===== config.mk =====
export PLATFORM = asap7
export DESIGN_NAME = frodo_host_seq
export DESIGN_NICKNAME = d
export VERILOG_FILES = /design/src/rtl/frodo_host_seq.sv
export SDC_FILE = /design/constraint.sdc
export NUM_CORES = 1
export LEC_CHECK = 0
export BUFFER_PORTS_ARGS = -buffer_cell BUFx4_ASAP7_75t_R
export CORE_AREA = 1 1 14.1 11.7
export CORNER = TC
export CTS_CLUSTER_SIZE = 28
export DETAILED_ROUTE_END_ITERATION = 8
export DIE_AREA = 0 0 15.1 12.7
export GPL_TIMING_DRIVEN = 0
export PLACE_DENSITY = 0.72
export SYNTH_ARGS = -nofsm -noshare
export SYNTH_HDL_FRONTEND = slang
export SYNTH_SLANG_ARGS = --single-unit

===== constraint.sdc =====
# times in ps, capacitances in fF
create_clock -name clk -period 462 [get_ports clk]
set_clock_uncertainty 20 [all_clocks]
set_input_delay 46.2 -clock clk [delete_from_list [all_inputs] [get_ports clk]]
set_output_delay 46.2 -clock clk [all_outputs]
set_load 1 [all_outputs]

===== src/rtl/frodo_host_seq.sv =====
// Host-side run sequencer for the Frodo core: accepts one command, pulses start,
// times the run until completion/abort/timeout and returns a status response.
module frodo_host_seq #(
    parameter int unsigned CNT_WIDTH = 32,
    parameter int unsigned TIMEOUT   = 100000
) (
    input  logic                 clk,
    input  logic                 rstn,
    input  logic                 cmd_valid,
    output logic                 cmd_ready,
    input  logic [1:0]           cmd_level,
    input  logic [1:0]           cmd_mode,
    input  logic                 abort,
    output logic                 core_start,
    output logic [1:0]           core_level,
    output logic [1:0]           core_mode,
    input  logic                 core_valid,
    output logic                 rsp_valid,
    input  logic                 rsp_ready,
    output logic [1:0]           rsp_status,
    output logic [CNT_WIDTH-1:0] rsp_cycles,
    output logic                 busy
);

    localparam logic [1:0] S_IDLE   = 2'd0;
    localparam logic [1:0] S_LAUNCH = 2'd1;
    localparam logic [1:0] S_RUN    = 2'd2;
    localparam logic [1:0] S_RESP   = 2'd3;

    localparam logic [1:0] ST_OK      = 2'b00;
    localparam logic [1:0] ST_TIMEOUT = 2'b01;
    localparam logic [1:0] ST_ILLEGAL = 2'b10;
    localparam logic [1:0] ST_ABORT   = 2'b11;

    localparam logic [CNT_WIDTH-1:0] TIMEOUT_CNT = CNT_WIDTH'(TIMEOUT);

    logic [1:0]           state;
    logic [CNT_WIDTH-1:0] count;
    logic [CNT_WIDTH-1:0] count_inc;
    logic                 valid_q;
    logic                 complete;

    // The counter value "seen" in a RUN cycle is the incremented one, so the
    // first RUN cycle reports 1 even though LAUNCH clears the register to 0.
    assign count_inc = count + CNT_WIDTH'(1);
    assign complete  = core_valid & ~valid_q;

    assign cmd_ready  = (state == S_IDLE);
    assign core_start = (state == S_LAUNCH);
    assign busy       = (state == S_LAUNCH) || (state == S_RUN);
    assign rsp_valid  = (state == S_RESP);

    always_ff @(posedge clk or negedge rstn) begin
        if (!rstn) begin
            state      <= S_IDLE;
            count      <= '0;
            valid_q    <= 1'b0;
            core_level <= '0;
            core_mode  <= '0;
            rsp_status <= '0;
            rsp_cycles <= '0;
        end else begin
            valid_q <= core_valid;
            case (state)
                S_IDLE: begin
                    if (cmd_valid) begin
                        core_level <= cmd_level;
                        core_mode  <= cmd_mode;
                        if ((cmd_level == 2'd3) || (cmd_mode == 2'd3)) begin
                            rsp_status <= ST_ILLEGAL;
                            rsp_cycles <= '0;
                            state      <= S_RESP;
                        end else begin
                            state <= S_LAUNCH;
                        end
                    end
                end
                S_LAUNCH: begin
                    count <= '0;
                    state <= S_RUN;
                end
                S_RUN: begin
                    count <= count_inc;
                    if (complete) begin
                        rsp_status <= ST_OK;
                        rsp_cycles <= count_inc;
                        state      <= S_RESP;
                    end else if (abort) begin
                        rsp_status <= ST_ABORT;
                        rsp_cycles <= count_inc;
                        state      <= S_RESP;
                    end else if (count_inc == TIMEOUT_CNT) begin
                        rsp_status <= ST_TIMEOUT;
                        rsp_cycles <= TIMEOUT_CNT;
                        state      <= S_RESP;
                    end
                end
                S_RESP: begin
                    if (rsp_ready) begin
                        state <= S_IDLE;
                    end
                end
                default: state <= S_IDLE;
            endcase
        end
    end

endmodule


======== After elaboration in Yosys (flattened, before gate mapping) ========
Cells that the tools add are included.
word-level totals
  register bits ........................... 73
  bits in latches ......................... 0
  memory bits (writable) .................. 0
  ROM bits ................................ 0
  input bits .............................. 10
  output and inout bits ................... 42
  logic and storage cells ................. 48
  memories ................................ 0
cells by class
  add/sub/neg operators ................... 1
  $mul .................................... 0
  divide/modulo/power cells ............... 0
  order comparisons ....................... 0
  equality and inequality tests ........... 10
  shifts and indexed selects .............. 0
  multiplexer cells ....................... 20
  bitwise gates (word level) .............. 2
  reduce and logical (&&, ||, !) cells .... 8
operators with widths
  kind                     count
  $mux W32                 5
  $pmux W32 S2             2
  $add A32 B1 Y32 const B  1
  $eq A32 B17 Y1 const B   1
  $mux W2                  11
  $eq A2 B2 Y1 const B     4
  $pmux W2 S4              1
  $ne A2 B1 Y1 const B     2
  $ne A4 B3 Y1 const B     1
  $pmux W2 S2              1
  $reduce_and A4 Y1        1
  $reduce_bool A2 Y1       2
  $reduce_and A3 Y1        1
  $eq A2 B1 Y1 const B     1
  $logic_not A2 Y1         1
  $logic_or A1 B1 Y1       2
  $ne A2 B2 Y1 const B     1
  $reduce_and A2 Y1        1
  $and A1 B1 Y1            1
  $not A1 Y1               1

======== Longest topological paths before layout ========
Gate-level depths: netlist of the first run.
  depth in word-level cells ............... 6
  depth in mapped cells ................... 12
  mapped depth without buffers ............ 7

======== Least setup slack after synthesis of the first run ========
Ideal clock, no wire load.
  kind .................................... reg2reg
  from .................................... reg count[4]
  to ...................................... reg rsp_status[0]
  setup time .............................. 21.5 ps
  data arrival time ....................... 402.6 ps
  required time ........................... 420.5 ps
  slack ................................... 17.9 ps
  cell stages (with the launch flop) ...... 10
  clock period less this slack ............ 444.1 ps
  cells stage by stage .................... DFFASRHQNx1 -> OR5x1 -> BUFx6f -> OR4x2 -> OR4x1 -> XNOR2x2 -> AND5x1 -> AO31x2 -> BUFx12f -> AO32x1
on the way
  cells in the longest elaborated chain, start to end .. 4
ends and longest elaborated chain
  item                                line  source
  start, declared                     38    logic [CNT_WIDTH-1:0] count;
  start signal, assigned              83    count <= count_inc;
  $add A32 B1 Y32                     45    assign count_inc = count + CNT_WIDTH'(1);
  $eq A32 B17 Y1                      92    end else if (count_inc == TIMEOUT_CNT) begin
  $ne A4 B3 Y1 (no source line)       n/a
  $reduce_and A4 Y1 (no source line)  n/a
  end signal, assigned                60    rsp_status <= '0;
  end signal, assigned                89    rsp_status <= ST_ABORT;
  end signal, assigned                93    rsp_status <= ST_TIMEOUT;
  end, declared                       20    output logic [1:0] rsp_status,
Every way passes these cells.
A chain may end at the register's enable or synchronous reset.

======== Worst setup path after layout of the first run ========
  from .................................... reg count[8]
  to ...................................... reg rsp_cycles[15]
on the way
  cells in the longest elaborated chain, start to end .. 4
  elaborated cells between the ends (all ways) .. 7
  classes of those cells .................. 1 x add/sub; 2 x eq/ne; 3 x mux; 1 x reduce/logical
ends and longest elaborated chain
  item                                                                line    source
  $add A32 B1 Y32 (*)                                                 45
  $eq A32 B17 Y1 or $mux W32 (tied branches)                          92, 88
  $ne A4 B3 Y1 (no source line) or $mux W32 (tied branches)           n/a
  $reduce_and A4 Y1 (no source line) or $pmux W32 S2 (tied branches)  n/a
  end signal, assigned                                                86      rsp_cycles <= count_inc;
  end signal, assigned                                                90      rsp_cycles <= count_inc;
  end, declared                                                       21      output logic [CNT_WIDTH-1:0] rsp_cycles,
Mark *: on every way between the ends. The rest lies on a longest branch, timed or not.

==> summary.txt, run 1 <==
Status
  – Status: finished, final reports clean

Yosys
  – Fraction of the mapped netlist area in adder cells: 0
  – Synthesized flop and latch total: 73
  – Mean post-synth cell area: 0.146 µm²
  – Syn Inst Count: 461
  – Compound-cell area share of the yosys netlist: 0.268
  – Ranking of synthesized cells by area: DFFASRHQNx1 (41%), OAI22x1 (8.2%), AO21x1 (3.9%), INVx1 (3.8%), OAI21x1 (3.5%)
  – Post-synthesis cell area: 67.4 µm²
  – Synth top area share: 0.411
  – Simple-gate share of the synthesized area: 0.205
  – FFs w/ async S/R, synth: 1.00
  – Post-synth top cells: DFFASRHQNx1 (73), INVx1 (58), OAI22x1 (38), AO21x1 (30), OR3x1 (25)
  – Syn. warnings: 1
  – Register area share after synthesis: 0.411
  – Main combinational cell family by area after synthesis: compound AO/OA/AOI/OAI gates
  – Cell type with the largest total area after synthesis: DFFASRHQNx1
  – Synth unique cells: 38
  – Synth Flop Type: DFFASRHQNx1
  – Dominant cell by count in the synthesized netlist: DFFASRHQNx1
  – Post-synthesis xor/xnor area fraction: 0.0333

Power and ir drop
  – Power Dens Cells: 8640 nW/µm²
  – LEAKAGE: 69.7 nW
  – Peak VDD IR: 3.79 mV

Die
  – Core area: 138 µm²
  – Initial core utilization: 0.490
  – Top Ports: 52
  – Die ar.: 192 µm²
  – Cell row count: 39
  – Chip Width: 15.1 µm
  – Die Span Y: 12.7 µm

Drt
  – Pre-antenna DRT Iters: 4
  – Total number of vias: 5192
  – Routed len/inst: 2.09 µm
  – Wirelength, routed: 1.49 mm
  – DR vias/cell: 7.25
  – ANT nets after route: 0
  – Remaining DRCs: 0
  – Iteration-0 DRC Markers: 137

STA
  – Relative slew slack: 0.429
  – Final period util: 0.992
  – Endpoints failing setup: 0
  – Worst-margin pin slew: 183 ps
  – RSZ-0062 raised after global routing: true
  – Hold WS: 3.59 ps
  – Tmin final: 459 ps
  – Fmax achieved: 2180 MHz
  – Final WS setup: 3.48 ps
  – Final hold violations: 0
  – Fin. max-slew vios: 0

Cells and area
  – ANT cells: 0
  – Share of layout cells above drive strength 1: 0.342
  – Fillers: 711
  – Area grow syn2layout: 24.1%
  – # nets final: 643

Critical path
  – Crit path DAT: 486 ps
  – R2R cell count: 10
  – Worst R2R Start: count[8]
  – Worst EP required: 490 ps
  – Max stage delay on crit path: 62 ps
  – Crit path kind: flip-flop to flip-flop
  – Critical Path Source Type: flip-flop
  – CP endpoint kind: flip-flop
  – Most used cell, CP: BUFx6f
  – Worst R2R Setup Slack: 3 ps
  – Worst-path maximum fanout: 10
  – Crit path cell chain: BUFx6f -> OR4x1 -> BUFx6f -> OR4x2 -> BUFx3 -> OR2x2 -> AO221x1 -> OR5x1 -> NOR3x1 -> OA21x2
  – Slowest stage cell, crit path: DFFASRHQNx1
  – Worst reg2reg endpoint: rsp_cycles[15]

Global route
  – Total grt overflow: 0
  – GRT Total Usage: 0.0970
  – Number of global-route vias before repair: 4619
  – Top Usage Layer GRT: M2
  – Largest net degree at the start of global routing: 74
  – Routing usage on M4: 0.0313
  – First-pass GRT wire length: 2.39 mm
  – GR Util M3: 0.183
  – GR Layer Usage M2: 0.243

Worst hold path
  – Hold EP: valid_q
  – Worst hold path type: input pin to flip-flop
  – WHS Path Cells: 3
  – Worst hold start: core_valid

Place
  – IO buf count: 51
  – Dpl hpwl: 1.09 mm
  – GP Congestion: 0.563
  – Pre-CTS WS: -8.95 ps

Clock network
  – Cts bufs inserted: 9
  – Clk buf depth: 2
  – # H-tree levels: 3
  – Root buf cell: BUFx4
  – CTS tree: done
  – Clk slew on worst S/H paths: 23 ps
  – Sink Count: 73
  – Worst-Skew Late Latency: 65 ps

Flow run
  – Max cap viols: 0
report_power, final:
group	switching (W)	internal [W]
Combinational	0.000208	0.000177
Clock	0.0000628	0.0000837
Sequential	0.0000216	0.000169
Total	0.000293	0.000429
placed cells by master (no fill, tap or decap), types with 7 or more instances in the layout:
cell type / instances
DFFASRHQNx1: 73
TIEHIx1: 73
BUFx4: 60
INVx1: 57
OAI22x1: 38
BUFx3: 34
AO21x1: 30
BUFx2: 26
OR3x1: 25
OAI21x1: 20
OA21x2: 20
NAND2x1: 19
OR2x2: 18
NOR2x1: 15
AND2x2: 12
OR4x1: 12
XNOR2x2: 12
AND3x1: 11
OR5x1: 8
NOR3x1: 7
kinds of logic (layout without fill, tap and decap cells):
family	after synthesis	in the layout
AOI/OAI and AO/OA	144	144
and+or+nand+nor	141	141
buffers and inverters	88	193
DFF	73	73
xor gates and xnor gates	14	14
other	1	73
flip-flops by register name, indices dropped and copies added, names as in the netlist:
name        cells
rsp_status      2
count          32
state           2
core_level      2
valid_q         1
core_mode       2
rsp_cycles     32
what timing repair did:
item                       4_1_cts  5_1_grt
setup buffers                   10       20
hold buffers                     7        1
gates resized for setup          4        8
pin swaps                        4        9
hold endpoints to repair        16        1
cloned                           1        0
setup endpoints to repair       28       27
worst max path at each step:
stage                     startpoint              to  slack (ps)  cells past startpoint
after CTS                   count[6]  rsp_cycles[10]           3                      9
final                       count[8]  rsp_cycles[15]           3                     10
after global placement      count[4]   rsp_cycles[2]          -8                     10
after floorplan             count[4]   rsp_status[0]          18                      9
after global routing        count[1]  rsp_cycles[10]        -0.9                      9
after detailed placement    count[4]   rsp_cycles[8]          -9                     10
routing by layer:
metal  up-vias  wire [µm]
M7           -          0
M6           0          0
M5           0         27
M4          38        164
M3         346        712
M2        2901        589
M1        1907          -
stage by stage:
stage	utilization	std cells	total power (W)	setup TNS, ps	instance area (µm²)
after global routing	0.608	716	0.000751	-3.00	83.6
after global placement	0.567	662	0.000568	-122	78.0
after CTS	0.593	695	0.000723	0	81.6
after floorplan	-	533	0.000479	0	70.5
after detailed placement	0.567	662	0.000573	-167	78.0
final	0.608	716	0.000722	0	83.6
layout make-up:
class,count,area (µm²),area share
Buffer,29,3.11,0.0371
Clock buffer,16,2.10,0.0251
Inverter,58,2.57,0.0307
Multi-Input combinational cell,299,34.1,0.408
Sequential cell,73,27.7,0.331
Tap cell,78,2.27,0.0272
Tie cell,73,3.19,0.0382
Timing Repair Buffer,90,8.56,0.102
worst max-delay path, delay by kind of cell (launching register included):
family,cells,cell delay [ps]
simple gates,5,213
compound gates,2,64
flops,1,62
buf+inv,3,78
No activity file was read; power rests on OpenSTA's default activity.
==> run 2, diff against run 1 <==
==> config.mk (replaced) <==
export PLATFORM = asap7
export DESIGN_NAME = frodo_host_seq
export DESIGN_NICKNAME = d
export VERILOG_FILES = /design/src/rtl/frodo_host_seq.sv
export SDC_FILE = /design/constraint.sdc
export NUM_CORES = 1
export LEC_CHECK = 0
export CORE_AREA = 1 1 14.1 11.7
export CORNER = TC
export CTS_CLUSTER_SIZE = 28
export DETAILED_ROUTE_END_ITERATION = 8
export DIE_AREA = 0 0 15.1 12.7
export DONT_BUFFER_PORTS = 1
export GPL_TIMING_DRIVEN = 0
export PLACE_DENSITY = 0.69
export SYNTH_ARGS = -nofsm -noshare
export SYNTH_HDL_FRONTEND = slang
export SYNTH_SLANG_ARGS = --single-unit
==> summary.txt, run 2 (synthesis results as in run 1) <==
Drt
  – M4 wire len: 177 µm
  – WL M2: 596 µm
  – Total number of vias: 5104
  – Remaining DRCs: 0
  – Pre-antenna DRT Iters: 4
  – DR vias/cell: 7.55
  – Iteration-0 DRC Markers: 91
  – ANT nets after route: 0
  – M3 routed WL: 739 µm
  – Wirelength, routed: 1.55 mm
  – Routed len/inst: 2.29 µm

Critical path
  – CP startpoint: count[3]
  – Levels on crit path: 10
  – Crit path cell chain: BUFx6f -> OR5x1 -> BUFx6f -> OR4x2 -> BUFx3 -> OR2x2 -> AO22x1 -> OR5x1 -> NOR3x1 -> OA21x2
  – Buf+Inv Stages, Crit Path: 3
  – Crit path kind: flip-flop to flip-flop
  – Worst EP required: 489 ps
  – Slowest stage cell, crit path: DFFASRHQNx1
  – Worst R2R Start: count[3]
  – Worst-path maximum fanout: 6
  – Worst R2R Setup Slack: 7 ps
  – Max stage delay on crit path: 62 ps
  – Largest delay share family, worst path: simple AND/OR/NAND/NOR gates
  – R2R cell count: 10
  – Worst reg2reg endpoint: rsp_cycles[7]
  – Crit path DAT: 482 ps
  – CP endpoint kind: flip-flop
  – Critical Path Source Type: flip-flop
  – Setup crit end: rsp_cycles[7]

Clock network
  – CTS tree: done
  – Sink Count: 73
  – Worst-Skew Late Latency: 64 ps
  – Clk slew on worst S/H paths: 23 ps
  – # H-tree levels: 3
  – Clk buf depth: 2
  – Cts bufs inserted: 9
  – Root buf cell: BUFx4

Cells and area
  – Biggest regs: count (32), rsp_cycles (32)
  – # nets final: 603
  – Share of layout cells above drive strength 1: 0.298
  – Commonest cells after routing, fill and taps aside: DFFASRHQNx1 (73), TIEHIx1 (73), INVx1 (57), OAI22x1 (38), BUFx2 (37)
  – ANT cells: 0
  – Post-route cell area: 79.2 µm²
  – Fillers: 743
  – Area grow syn2layout: 17.6%

STA
  – Final WS setup: 6.98 ps
  – Fmax achieved: 2200 MHz
  – Fin Setup TNS: 0 ps
  – Relative slew slack: 0.671
  – Tmin final: 455 ps
  – Worst-margin pin slew: 105 ps
  – Fin. max-slew vios: 0
  – Final period util: 0.985
  – Hold WS: 4.60 ps
  – Endpoints failing setup: 0
  – RSZ-0062 raised after global routing: false
  – Final hold violations: 0

Global route
  – GRT Total Usage: 0.0988
  – Number of global-route vias before repair: 4599
  – First-pass GRT wire length: 2.39 mm
  – Total grt overflow: 0
  – Largest net degree at the start of global routing: 74

Die
  – Cell row count: 39
  – Chip Width: 15.1 µm
  – Die ar.: 192 µm²
  – Top Ports: 52
  – Initial core utilization: 0.490
  – Die Span Y: 12.7 µm
  – Core area: 138 µm²

Power and ir drop
  – LEAKAGE: 61.0 nW
  – Final Power: 0.000692 W
  – Power Dens Cells: 8730 nW/µm²
  – Peak VDD IR: 4.46 mV

Flow run
  – Max cap viols: 0

Place
  – Dpl hpwl: 1.09 mm
  – Pre-CTS WS: -9.47 ps
  – Placed inst area: 72.8 µm²
  – IO buf count: 0
  – GP Congestion: 0.575

Status
  – Status: finished, final reports clean

Worst hold path
  – Worst hold path type: input pin to flip-flop
==> run 2: layout make-up <==
class	instances	area (µm²)	area share
clock inverter	1	0.0729	0.000920
multi-input combinational	299	34.1	0.431
clock buffer	15	1.87	0.0236
buffer	30	3.18	0.0401
sequential	73	27.7	0.349
timing repair buffer	49	4.29	0.0541
inverter	58	2.55	0.0322
tie	73	3.19	0.0403
tap	78	2.27	0.0287
==> run 2: per-stage QoR <==
stage / util / std cells
floorplan: - / 533
global placement: 0.529 / 611
detailed placement: 0.529 / 611
CTS: 0.565 / 662
global route: 0.576 / 676
finish: 0.576 / 676
==> run 2: worst reg2reg max path: stages (launching register included) <==
cell	delay, ps
DFFASRHQNx1	62
BUFx6f	24
OR5x1	50
BUFx6f	21
OR4x2	56
BUFx3	29
OR2x2	29
AO22x1	27
OR5x1	54
NOR3x1	33
OA21x2	33
==> run 2: timing repair <==
item                                   in CTS  in global routing
gates cloned                                1                  0
pin swaps                                   4                  6
hold buffers                               20                  0
setup buffers                              14                 14
endpoints found under the hold margin      81                  0
setup endpoints to repair                  28                 27
==> run 2: routing by layer <==
layer | up-vias | part of all wire | track usage
M6 | 0 | 0 | 0
M7 | - | 0 | 0
M3 | 381 | 0.48 | 0.191
M1 | 1827 | - | -
M2 | 2852 | 0.39 | 0.243
M5 | 0 | 0.021 | 0.0208
M4 | 44 | 0.11 | 0.0319
==> run 2: worst min path at each step <==
stage          slack, ps  cells after the start            end       from
2_1_floorplan          5                      0  core_level[0]       rstn
3_3_place_gp           8                      0  rsp_cycles[8]       rstn
3_5_place_dp           8                      0  rsp_cycles[8]       rstn
4_1_cts                3                      4       state[0]  rsp_ready
5_1_grt                2                      4       state[0]  rsp_ready
6_report               5                      4       state[0]  rsp_ready
==> run 2: where the power goes <==
| group | total [W] | switching [W] | internal [W] |
|---|---|---|---|
| combinational | 0.000364 | 0.000210 | 0.000154 |
| clock | 0.000137 | 0.0000635 | 0.0000738 |
| sequential | 0.000191 | 0.0000219 | 0.000169 |
==> run 3, diff against run 2 <==
==> constraint.sdc (replaced) <==
# times in ps, capacitances in fF
create_clock -name clk -period 462 [get_ports clk]
set_clock_uncertainty 20 [all_clocks]
set_input_delay 69.3 -clock clk [delete_from_list [all_inputs] [get_ports clk]]
set_output_delay 69.3 -clock clk [all_outputs]
set_load 1 [all_outputs]
==> summary.txt, run 3 (synthesis results as in run 1) <==
Clock network
  – # H-tree levels: 3
  – Root buf cell: BUFx4
  – Clk buf depth: 2
  – CTS tree: done
  – Clk slew on worst S/H paths: 23 ps
  – Sink Count: 73
  – Worst-Skew Late Latency: 65 ps
  – Cts bufs inserted: 9

Die
  – Core area: 138 µm²
  – Initial core utilization: 0.490
  – Cell row count: 39
  – Top Ports: 52
  – Chip Width: 15.1 µm
  – Die ar.: 192 µm²
  – Die Span Y: 12.7 µm

Critical path
  – Largest delay share family, worst path: simple AND/OR/NAND/NOR gates
  – Critical Path Source Type: flip-flop
  – Buf+Inv Stages, Crit Path: 4
  – Crit path kind: flip-flop to flip-flop
  – Worst R2R Start: count[3]
  – Max stage delay on crit path: 62 ps
  – Crit path DAT: 491 ps
  – Slowest stage cell, crit path: DFFASRHQNx1
  – Crit path cell chain: BUFx6f -> OR5x1 -> BUFx6f -> OR4x2 -> OR3x1 -> XNOR2x2 -> AND4x1 -> AO31x2 -> BUFx12f -> BUFx12f -> OAI22x1
  – CP endpoint kind: flip-flop
  – Worst EP required: 499 ps
  – R2R cell count: 11
  – Worst reg2reg endpoint: rsp_cycles[1]
  – Worst-path maximum fanout: 10
  – Levels on crit path: 11
  – Worst R2R Setup Slack: 8 ps

Global route
  – Total grt overflow: 0
  – Largest net degree at the start of global routing: 74
  – GRT Total Usage: 0.0980
  – Number of global-route vias before repair: 4533
  – First-pass GRT wire length: 2.36 mm

Status
  – Status: finished, final reports clean

STA
  – Hold WS: 7.50 ps
  – Final hold violations: 0
  – Endpoints failing setup: 0
  – Final period util: 0.983
  – Worst-margin pin slew: 131 ps
  – Final WS setup: 8.03 ps
  – RSZ-0062 raised after global routing: false
  – Fin. max-slew vios: 0
  – Relative slew slack: 0.591
  – Tmin final: 454 ps
  – Fmax achieved: 2200 MHz

Power and ir drop
  – Final Power: 0.000685 W
  – Power Dens Cells: 8730 nW/µm²
  – Peak VDD IR: 4.40 mV
  – LEAKAGE: 60.1 nW

Cells and area
  – ANT cells: 0
  – Utilization after layout: 0.571
  – Fillers: 738
  – Share of layout cells above drive strength 1: 0.288
  – Sequential cell area: 27.7 µm²
  – Multi-input combinational cell area: 34.1 µm²
  – Non-filler cells, final: 668
  – Commonest cells after routing, fill and taps aside: DFFASRHQNx1 (73), TIEHIx1 (73), INVx1 (57), OAI22x1 (38), BUFx2 (31)
  – Biggest regs: count (32), rsp_cycles (32)
  – # nets final: 595
  – Area grow syn2layout: 16.6%

Place
  – DP Cell Count: 611
  – IO buf count: 0
  – Dpl hpwl: 1.09 mm
  – GP Congestion: 0.575
  – Pre-CTS WS: -9.47 ps

Drt
  – Pre-antenna DRT Iters: 4
  – Wirelength, routed: 1.52 mm
  – Total number of vias: 5084
  – DR vias/cell: 7.61
  – Iteration-0 DRC Markers: 107
  – ANT nets after route: 0
  – Routed len/inst: 2.28 µm
  – Remaining DRCs: 0

Worst hold path
  – Worst hold path type: input pin to asynchronous set/reset pin

Flow run
  – Max cap viols: 0
[run 3: cell types whose count changed in the layout (fill, tap and decap cells not counted)]
cell	previous run	this run
BUFx8	7	6
BUFx2	37	31
INVx2	1	0
BUFx3	31	30
INVx3	1	2
[run 3: worst max path at each step]
stage / endpoint / from
after floorplan: rsp_status[0] / count[4]
after global placement: rsp_cycles[2] / count[4]
after detailed placement: rsp_cycles[2] / count[4]
after CTS: rsp_cycles[15] / count[3]
after global routing: rsp_cycles[7] / count[8]
final: rsp_cycles[1] / count[3]
[run 3: layer usage]
metal	up-vias	track usage	routed length, µm
M1	1811	-	-
M2	2869	0.242	600
M3	358	0.188	722
M4	46	0.0313	169
M5	0	0.0208	31
M6	0	0	0
M7	-	0	0
[run 3: layout make-up]
cell class / count / share of cell area
buffer: 30 / 0.0405
clock buffer: 15 / 0.0238
clock inverter: 1 / 0.000928
inverter: 58 / 0.0327
multi-input combinational: 299 / 0.435
sequential: 73 / 0.352
tap: 78 / 0.0290
tie: 73 / 0.0406
timing repair buffer: 41 / 0.0457
[run 3: what timing repair did]
item	CTS	global route
hold buffers	8	5
setup buffers	15	12
pin swaps	4	6
endpoints found under the hold margin	79	5
setup endpoints to repair	28	28
cloned	1	0
[run 3: report_power, final]
part | internal [W] | switching (W) | leakage [nW] | total (W)
logic | 0.000150 | 0.000208 | 46.8 | 0.000357
clock network | 0.0000738 | 0.0000639 | 2.41 | 0.000138
registers | 0.000169 | 0.0000217 | 10.9 | 0.000191
total | 0.000392 | 0.000293 | 60.1 | 0.000685
[run 3: metrics by stage]
step,setup TNS (ps),cell area (µm²)
final,0,78.6
after global routing,0,78.6
after CTS,0,76.9
after detailed placement,-166,72.8
after global placement,-142,72.8
after floorplan,0,70.5
